File: src/rtl/shift_sequencer.sv
// Purpose : multi-cycle SLL/SRL/SRA/ROR unit beside the ALU, one bit position per clock.
// Latency : start accepted at edge k -> done high in the cycle after edge k+shamt (shamt==0: next cycle).
// Backpress: start is ignored (not queued) while busy; stall holds the pipeline for the whole operation.
//
// Ports:
//   CLK, RST          clock, synchronous active-high reset
//   start, op, shamt, dataIn   request, operation (00 SLL, 01 SRL, 10 SRA, 11 ROR), amount, operand
//   dataOut           result register, updated only on entry to DONE
//   busy, done        registered status: in SHIFT / one-cycle result-valid pulse
//   stall             combinational pipeline hold request
module shift_sequencer #(
  parameter int WIDTH   = 32,
  parameter int SHAMT_W = 5
) (
  input  logic               CLK,
  input  logic               RST,
  input  logic               start,
  input  logic [1:0]         op,
  input  logic [SHAMT_W-1:0] shamt,
  input  logic [WIDTH-1:0]   dataIn,
  output logic [WIDTH-1:0]   dataOut,
  output logic               busy,
  output logic               done,
  output logic               stall
);

  typedef enum logic [1:0] {
    IDLE  = 2'd0,
    SHIFT = 2'd1,
    DONE  = 2'd2
  } state_t;

  localparam logic [1:0] OP_SLL = 2'b00;
  localparam logic [1:0] OP_SRL = 2'b01;
  localparam logic [1:0] OP_SRA = 2'b10;

  state_t             state;
  state_t             nextState;
  logic [WIDTH-1:0]   shiftReg;
  logic [WIDTH-1:0]   shifted;
  logic [1:0]         opReg;
  logic [SHAMT_W-1:0] count;
  logic               accept;
  logic               lastStep;

  // A new request is taken in IDLE and also in DONE, which allows back-to-back issue.
  assign accept   = start && (state != SHIFT);
  assign lastStep = (count == SHAMT_W'(1));

  // One-bit step of the captured operand according to the captured op.
  always_comb begin
    shifted = shiftReg;
    case (opReg)
      OP_SLL:  shifted = {shiftReg[WIDTH-2:0], 1'b0};
      OP_SRL:  shifted = {1'b0, shiftReg[WIDTH-1:1]};
      OP_SRA:  shifted = {shiftReg[WIDTH-1], shiftReg[WIDTH-1:1]};
      default: shifted = {shiftReg[0], shiftReg[WIDTH-1:1]};
    endcase
  end

  // State register
  always_ff @(posedge CLK) begin
    if (RST) begin
      state <= IDLE;
    end else begin
      state <= nextState;
    end
  end

  // Next-state logic
  always_comb begin
    nextState = state;
    case (state)
      SHIFT:   nextState = lastStep ? DONE : SHIFT;
      default: begin
        if (accept) begin
          nextState = (shamt != '0) ? SHIFT : DONE;
        end else begin
          nextState = IDLE;
        end
      end
    endcase
  end

  // Outputs: both derive from the state register, so they are registered.
  always_comb begin
    busy = (state == SHIFT);
    done = (state == DONE);
  end

  // Datapath: operand capture, stepping and result load.
  always_ff @(posedge CLK) begin
    if (RST) begin
      shiftReg <= '0;
      opReg    <= '0;
      count    <= '0;
      dataOut  <= '0;
    end else if (accept) begin
      shiftReg <= dataIn;
      opReg    <= op;
      count    <= shamt;
      if (shamt == '0) begin
        dataOut <= dataIn;
      end
    end else if (state == SHIFT) begin
      shiftReg <= shifted;
      count    <= count - SHAMT_W'(1);
      if (lastStep) begin
        dataOut <= shifted;
      end
    end
  end

  // Stall is raised in the same cycle as an accepted non-zero request so the
  // pipeline never advances past the issuing instruction.
  assign stall = busy || (start && (shamt != '0) && (state != SHIFT));

endmodule

File: config.mk
export PLATFORM = ihp-sg13g2
export DESIGN_NAME = shift_sequencer
export DESIGN_NICKNAME = d
export VERILOG_FILES = /design/src/rtl/shift_sequencer.sv
export SDC_FILE = /design/constraint.sdc
export NUM_CORES = 1
export LEC_CHECK = 0
export BUFFER_PORTS_ARGS = -buffer_cell sg13g2_buf_2
export CAP_MARGIN = 20
export CELL_PAD_IN_SITES_DETAIL_PLACEMENT = 2
export CELL_PAD_IN_SITES_GLOBAL_PLACEMENT = 2
export CORE_AREA = 25 25 184 140
export DETAILED_ROUTE_END_ITERATION = 10
export DIE_AREA = 0 0 209 165
export PLACE_DENSITY = 0.87
export SLEW_MARGIN = 15
export SYNTH_ARGS = -nofsm -noshare
export SYNTH_HDL_FRONTEND = slang
export SYNTH_SLANG_ARGS = --single-unit
File: constraint.sdc
create_clock -name CLK -period 1.5 [get_ports CLK]
set_input_delay 0.225 -clock CLK [delete_from_list [all_inputs] [get_ports CLK]]
set_output_delay 0.225 -clock CLK [all_outputs]
set_load 0.01 [all_outputs]
==> impl_metrics.toml, run 1 <==
[cts]
clock_latency_ns = 0.29
clkSinkCount = 73
cts_buffer_depth = 2
cts_buffers = 17
hold_buffers = 0
postCtsSetupBuffers = 0
cts_resized = 0
root_buffer = "buf_8"
clk_pin_slew_worst_paths_ns = 0.03
cts_tree = "done"
htree_levels = 4

[timing]
hold_slack_ns = 0.104
tns_ns = 0
skew_ns = 0.00490
fanout_violations = 1
fin_crit_sh_pct = 91.6
maxSlewViolCount = 0
rsz0062_at_grt = "no"
setup_slack_ns = 0.126
hold_violations = 0
max_slew.worst_pin.slew_ns = 0.403
relSlewSlack_pct = 83.9
fin_crit_ns = 1.37
setup_viol = 0
fmax_mhz = 728

[synth]
synth.area.top_cells = "dfrbpq_1 (51%), o21ai_1 (8.5%), mux2_1 (8.1%), and3_1 (6.0%), nand4_1 (5.2%)"
yosysTopAreaCell = "dfrbpq_1"
netlist_area_sq_um = 6970
ys_ff_latch = 73
avgSynthCellArea_sq_um = 17.5
synth_comb_area_leader = "simple AND/OR/NAND/NOR gates"
ys_types = 28
yosys.area.top_type_share_pct = 51.3
seq_area_frac_synth_pct = 51.3
synthFlopType = "dfrbpq_1"
synthMuxAreaShare_pct = 8.07
synth-compound-area-share_pct = 15.0
synth-simple-area-share_pct = 19.3
synthXorXnorAreaFrac_pct = 0
synthCells = 399
synth_warnings = 1

[worst_setup_path]
path_buf_inv = 2
cp.required_ns = 1.67
crit_slowest_cell = "or2_1"
slowest_delay_ns = 0.25
crit_chain = "or2_1 > buf_4 > buf_1 > mux2_1 > a21oi_1 > o21ai_1"
crit_family = "buffers and inverters"
crit_fanout = 7
arrival_ns = 1.54
r2r_slack_ns = 0.13
critPathKind = "reg -> reg"
crit_path_start_kind = "register"
cp-end-kind = "register"

[detailed_routing]
postRouteAntennaNets = 0
dr.first_iter.drc_count = 219
wl_metal2_um = 10300
drcViolationCount = 0
first_pass_iters = 4
wl_metal3_um = 8290
drt_wl_total_um = 18900
metal4_length_um = 246
vias = 3577
wl_per_cell_um = 31.8
avgViaCountPerCell = 6.03

[final_layout]
nFillCells = 1132
final_cell_mix = "buf_2 (87), dfrbpq_1 (73), tiehi (73)"
multi_input_area_sq_um = 2950
final_util_pct = 50.6
synthToLayoutAreaGrowth_pct = 30.3
seq_area_sq_um = 3580
drive_above_1_share_pct = 18.4
layout_commonest_cell = "buf_2"
antenna_cells = 0
fin_nets = 630

[floorplanning]
tapCellCount = 0
die_x_um = 209
initial_core_util_pct = 38.8
die_h_um = 165
rows = 30
io-pin-count = 77
core_sq_um = 18000
die-area_sq_um = 34500

[power]
cellLeakagePower_uw = 0.598
p_per_area_nw_per_um2 = 612
ir_drop_uv = 5380

[run_status]
violations = "fanout limit"
status = "complete, but fails checks"

[min_path]
hold_path.class = "in -> reg"

[flow_run]
maxCapViolations = 0

[global_routing]
grt_use_total_pct = 7.54
grt_pass1_vias = 3976
grt_overflow = 0
grt_max_degree = 17
grt_pass1_wl_um = 29200
antenna_found_initial = 0

[placement]
dp_hpwl_um = 14900
gp_congestion = 0.492
pre_cts_ws_ns = 0.139
portBuffers = 76
-- final timing paths --
kind                                   from          end  depth (start not counted)
worst max-delay path               opReg[1]  dataOut[24]                          6
worst min-delay path                  op[0]     opReg[0]                          3
worst max register to register     opReg[1]  dataOut[24]                          6
worst min register to register  dataOut[19]  dataOut[19]                          2
-- through the flow --
step	power [uW]	cells	cell area (sq um)
2_1_floorplan	3110	471	7490
3_3_place_gp	3260	566	8270
3_5_place_dp	3280	566	8270
4_1_cts	5580	590	9060
5_1_grt	5730	593	9080
6_report	5560	593	9080
-- layout make-up --
| cell class | instances | share of cell area (%) |
|---|---|---|
| Inverter | 8 | 0.499 |
| Multi-Input combinational cell | 276 | 32.5 |
| Sequential cell | 73 | 39.4 |
| Clock buffer | 17 | 8.25 |
| Tie cell | 73 | 5.83 |
| Timing Repair Buffer | 139 | 13.1 |
| Clock inverter | 7 | 0.419 |
-- report_power, final --
part	switching (uW)	internal, uW
Clock	672	1610
Combinational	277	199
Sequential	47.7	2750
Total	997	4560
-- kinds of logic after synthesis --
kind of cell | after synthesis
compound gates | 112
buf+inv | 49
flops | 73
mux | 31
other cells | 1
simple gates | 133
-- tightest hold or removal path: stages --
cell and delay, ns:
buf_2 0.06, nand2_1 0.03, a21oi_1 0.05
-- cells in the mapped netlist (all sizes together), types with 3 or more instances --
cell type / count
a21oi: 39
a221oi: 4
a22oi: 3
and3: 33
buf: 41
dfrbpq: 73
inv: 8
mux2: 31
nand2: 36
nand2b: 3
nand4: 33
nor2: 5
nor2b: 3
nor3: 12
o21ai: 65
-- state kept, by name (all words and copies together), names as in the netlist --
signal    flops
count         5
shiftReg     32
dataOut      32
opReg         2
state         2
-- metal layers --
metal	up-vias	global-route usage, %	part of all wire [%]
Metal1	1828	-	-
Metal2	1690	19.5	55
Metal3	57	11.6	44
Metal4	2	0.0785	1.3
Metal5	-	0	0.011
(Power assumes the default switching activity.)
==> run 2: changes to the inputs <==
--- a/config.mk
+++ b/config.mk
@@ -13,6 +13,7 @@
 export DETAILED_ROUTE_END_ITERATION = 10
 export DIE_AREA = 0 0 209 165
 export PLACE_DENSITY = 0.87
+export RECOVER_POWER = 50
 export SLEW_MARGIN = 15
 export SYNTH_ARGS = -nofsm -noshare
 export SYNTH_HDL_FRONTEND = slang
==> run 2 against run 1 <==
Net effect:
- via count is 0.81% lower
- sequential share of layout area is 0.27 points higher
- critical endpoint is now shiftReg[24]
- first-iteration DRC count is 0.46% lower
- die area stayed put
- cell count stayed put
- the flow still finishes with violations (fanout limit)
- clock power hardly changed
- sequential power hardly changed
==> impl_metrics.toml, run 2 (synthesis gave the netlist of run 1 again) <==
[run_status]
status = "complete, but fails checks"
violations = "fanout limit"

[timing]
fanout_violations = 1
hold_slack_ns = 0.104
setup_viol = 0
rsz0062_at_grt = "no"
hold_violations = 0
fin_crit_sh_pct = 91.7
maxSlewViolCount = 0
fin_crit_ns = 1.38
max_slew.worst_pin.slew_ns = 0.402
tns_ns = 0
relSlewSlack_pct = 84.0
setup_slack_ns = 0.125
skew_ns = 0.00428
fmax_mhz = 727

[final_layout]
layout_commonest_cell = "buf_1"
design_area_sq_um = 9020
fin_nets = 630
antenna_cells = 0
reg_top3 = "dataOut x32, shiftReg x32, count x5"
nFillCells = 1139
final_cell_mix = "buf_1 (84), dfrbpq_1 (73), tiehi (73)"
drive_above_1_share_pct = 12.6
synthToLayoutAreaGrowth_pct = 29.4

[global_routing]
grt_max_degree = 17
grt_use_total_pct = 7.54
grt_overflow = 0
antenna_found_initial = 0
grt_pass1_vias = 3976
grt_pass1_wl_um = 29200

[detailed_routing]
topRoutingLayerUsed = "Metal5"
avgViaCountPerCell = 5.98
metal4_length_um = 153
wl_per_cell_um = 31.8
vias = 3548
drcViolationCount = 0
wl_metal3_um = 8250
drt_wl_total_um = 18800
first_pass_iters = 6
wl_metal2_um = 10400
postRouteAntennaNets = 0
dr.first_iter.drc_count = 218

[worst_setup_path]
crit_path_start_kind = "register"
slowest_delay_ns = 0.25
path_buf_inv = 2
cp.required_ns = 1.67
crit_family = "buffers and inverters"
arrival_ns = 1.54
critPathKind = "reg -> reg"
crit_slowest_cell = "or2_1"
r2r_slack_ns = 0.12
reg2regPathDepth = 6
cp-end-kind = "register"
crit_fanout = 7
r2r_end = "shiftReg[24]"
crit_chain = "or2_1 > buf_4 > buf_1 > mux2_1 > a21oi_1 > o21ai_1"
timing.rr.start = "opReg[1]"

[floorplanning]
die-area_sq_um = 34500
initial_core_util_pct = 38.8
tapCellCount = 0
rows = 30
die_x_um = 209
io-pin-count = 77
die_h_um = 165
core_sq_um = 18000

[power]
p_int_uw = 4550
p_per_area_nw_per_um2 = 615
swShare_pct = 17.9
ir_drop_uv = 5380
switchingPower_uw = 996
pwr-share-clk_pct = 41.1
cellLeakagePower_uw = 0.599
comb_power_share_pct = 8.5
p_seq_share_pct = 50.4

[min_path]
hold_end = "opReg[0]"
hp-start = "op[0]"
min_path_cells = 3
hold_path.class = "in -> reg"

[placement]
gp_congestion = 0.492
pre_cts_ws_ns = 0.139
dpl_cell_area_sq_um = 8270
portBuffers = 76
dp_hpwl_um = 14900

[cts]
clkSinkCount = 73
clock_latency_ns = 0.29
cts_tree = "done"
clk_pin_slew_worst_paths_ns = 0.03
root_buffer = "buf_8"
htree_levels = 4
cts_buffer_depth = 2
cts_buffers = 17
hold_buffers = 0

[flow_run]
maxCapViolations = 0
## run 2: tightest hold or removal path, stage by stage
cell	delay, ns
buf_2	0.06
nand2_1	0.03
a21oi_1	0.05
## run 2: worst max-delay path by stage
stage | cells after the start | slack (ns) | end | from
2_1_floorplan | 6 | 0.47 | dataOut[30] | shamt[2]
3_3_place_gp | 7 | 0.22 | dataOut[13] | shamt[2]
3_5_place_dp | 7 | 0.14 | dataOut[20] | shamt[2]
4_1_cts | 7 | 0.07 | shiftReg[11] | state[1]
5_1_grt | 5 | 0.04 | dataOut[11] | opReg[0]
6_report | 6 | 0.12 | shiftReg[24] | opReg[1]
## run 2: final cells by class
| type | instances | area (sq um) | area share [%] |
|---|---|---|---|
| Timing Repair Buffer | 139 | 1130 | 12.5 |
| Inverter | 8 | 45.4 | 0.503 |
| Tie cell | 73 | 530 | 5.87 |
| Clock inverter | 7 | 38.1 | 0.422 |
| Sequential cell | 73 | 3580 | 39.6 |
| Multi-Input combinational cell | 276 | 2950 | 32.7 |
| Clock buffer | 17 | 749 | 8.31 |
## run 2: repair_timing
| item | 4_1_cts | 5_1_grt |
|---|---|---|
| setup buffers | 0 | 3 |
| gates resized for setup | 0 | 0 |
| setup endpoints to repair | 0 | 3 |
| endpoints found under the hold margin | 0 | 0 |
## run 2: stage by stage
| stage | util, % | cells | total power, uW |
|---|---|---|---|
| 5_1_grt | 50.2 | 593 | 5730 |
| 6_report | 50.2 | 593 | 5550 |
| 3_3_place_gp | 46.1 | 566 | 3260 |
| 3_5_place_dp | 46.1 | 566 | 3280 |
| 4_1_cts | 50.4 | 590 | 5580 |
| 2_1_floorplan | - | 471 | 3110 |
## run 2: layer usage
layer   vias up  global-route usage (%)
Metal3       43                    11.6
Metal4        2                  0.0785
Metal2     1674                    19.5
Metal1     1829                       -
Metal5        -                       0
## run 2: power groups by stage
stage	Combinational (uW)	Sequential [uW]	Clock, uW
2_1_floorplan	306	2800	0
3_3_place_gp	444	2820	0
3_5_place_dp	463	2820	0
4_1_cts	471	2800	2310
5_1_grt	527	2810	2390
6_report	473	2800	2280
==> run 3: changes to the inputs <==
==> constraint.sdc (replaced) <==
create_clock -name CLK -period 1.7 [get_ports CLK]
set_input_delay 0.255 -clock CLK [delete_from_list [all_inputs] [get_ports CLK]]
set_output_delay 0.255 -clock CLK [all_outputs]
set_load 0.01 [all_outputs]
==> run 3 against run 2 <==
Net effect:
- largest power group unchanged
- hold slack gained 0.033 ns
- the run still ends with fanout limit unresolved
- flip-flop and latch count unchanged
- clock-buffer cell count stayed put
==> impl_metrics.toml, run 3 (synthesis gave the netlist of run 1 again) <==
[run_status]
status = "complete, but fails checks"
violations = "fanout limit"

[worst_setup_path]
crit_fanout = 8
crit_top_cell = "buf_1"
crit_slowest_cell = "buf_1"
slowest_delay_ns = 0.22
crit_family = "buffers and inverters"
cp-end-kind = "register"
crit_chain = "nand2b_1 > buf_1 > and4_1 > o21ai_1 > buf_1 > buf_1 > o21ai_1"
critPathKind = "reg -> reg"
arrival_ns = 1.59
crit_path_start_kind = "register"
path_buf_inv = 3
cp.required_ns = 1.87

[global_routing]
antenna_found_initial = 0
grt_pass1_wl_um = 28900
grt_overflow = 0
grt_max_degree = 17
grt_use_total_pct = 7.47
grt_pass1_vias = 3908

[detailed_routing]
wl_per_cell_um = 31.8
vias = 3487
first_pass_iters = 4
avgViaCountPerCell = 5.93
drt_wl_total_um = 18700
drcViolationCount = 0
metal4_length_um = 325
postRouteAntennaNets = 0
dr.first_iter.drc_count = 225
wl_metal2_um = 10300
wl_metal3_um = 8140

[timing]
fanout_violations = 1
fin_crit_sh_pct = 83.5
skew_ns = 0.00875
hold_violations = 0
hold_slack_ns = 0.137
fmax_mhz = 704
rsz0062_at_grt = "no"
maxSlewViolCount = 0
fin_crit_ns = 1.42
max_slew.worst_pin.slew_ns = 0.383
relSlewSlack_pct = 84.7
tns_ns = 0
setup_viol = 0

[power]
pwr-share-clk_pct = 41.2
comb_power_share_pct = 8.4
swShare_pct = 18.1
p_per_area_nw_per_um2 = 547
p_seq_share_pct = 50.4
p_int_uw = 4010
ir_drop_uv = 9200
cellLeakagePower_uw = 0.604
switchingPower_uw = 888

[cts]
htree_levels = 4
clk_pin_slew_worst_paths_ns = 0.03
cts_tree = "done"
clock_latency_ns = 0.30
root_buffer = "buf_8"
clkSinkCount = 73
postCtsSetupBuffers = 0
cts_resized = 0
cts_buffers = 17
cts_buffer_depth = 2
hold_buffers = 0

[final_layout]
drive_above_1_share_pct = 11.2
reg_top3 = "dataOut x32, shiftReg x32, count x5"
design_area_sq_um = 8960
layout_commonest_cell = "buf_1"
antenna_cells = 0
synthToLayoutAreaGrowth_pct = 28.6
final_cell_mix = "buf_1 (87), dfrbpq_1 (73), tiehi (73)"
nFillCells = 1135
fin_nets = 625

[floorplanning]
io-pin-count = 77
initial_core_util_pct = 38.8
die-area_sq_um = 34500
core_sq_um = 18000
die_h_um = 165
rows = 30
die_x_um = 209
tapCellCount = 0

[min_path]
hold_path.class = "in -> reg"

[placement]
dp_hpwl_um = 14700
gp_congestion = 0.494
portBuffers = 76
dpl_cell_area_sq_um = 8240

[flow_run]
maxCapViolations = 0
==> run 3: cell count changes in the layout (fill, tap and decap cells not counted) <==
cell,before,now
inv_1,14,15
inv_2,1,0
buf_1,84,87
buf_2,53,46
buf_4,1,0
==> run 3: tightest hold or removal path, delay by kind of cell <==
kind	cells	cell delay, ns
buffers and inverters	1	0.06
AO/OA/AOI/OAI	1	0.05
AND/OR/NAND/NOR	1	0.03
==> run 3: per-layer routing <==
layer | global-route usage (%) | share of wire, %
Metal4 | 0.144 | 1.7
Metal2 | 18.9 | 55
Metal3 | 11.7 | 43
Metal5 | 0 | 0.0053
==> run 3: cell type report <==
| type | instances | area [sq um] | share of cell area (%) |
|---|---|---|---|
| Clock inverter | 7 | 38.1 | 0.425 |
| Sequential cell | 73 | 3580 | 39.9 |
| Multi-Input combinational cell | 276 | 2950 | 33.0 |
| Clock buffer | 17 | 749 | 8.36 |
| Timing Repair Buffer | 134 | 1070 | 12.0 |
| Inverter | 8 | 43.5 | 0.486 |
| Tie cell | 73 | 530 | 5.91 |
==> run 3: power groups by stage <==
stage	Clock [uW]	Combinational, uW	Sequential, uW
3_3_place_gp	0	387	2480
4_1_cts	2050	412	2470
6_report	2020	412	2470
2_1_floorplan	0	270	2470
5_1_grt	2120	457	2480
3_5_place_dp	0	404	2490
==> run 3: path summary, 6_finish.rpt <==
path                      end  slack [ns]  depth (start not counted)        start
hold reg to reg   dataOut[10]        0.29                          2  dataOut[10]
setup reg to reg  dataOut[19]        0.28                          7     state[1]
setup / recovery  dataOut[19]        0.28                          7     state[1]
hold / removal       opReg[1]        0.14                          3        op[1]
==> run 3: per-stage QoR <==
stage	setup slack, ns	util (%)	total power, uW	std cells
final	0.280	49.9	4900	588
after global routing	0.152	49.9	5060	588
after CTS	0.311	50.3	4930	588
after detailed placement	0.265	45.9	2890	564
after global placement	0.326	45.9	2870	564
after floorplan	0.640	-	2740	471
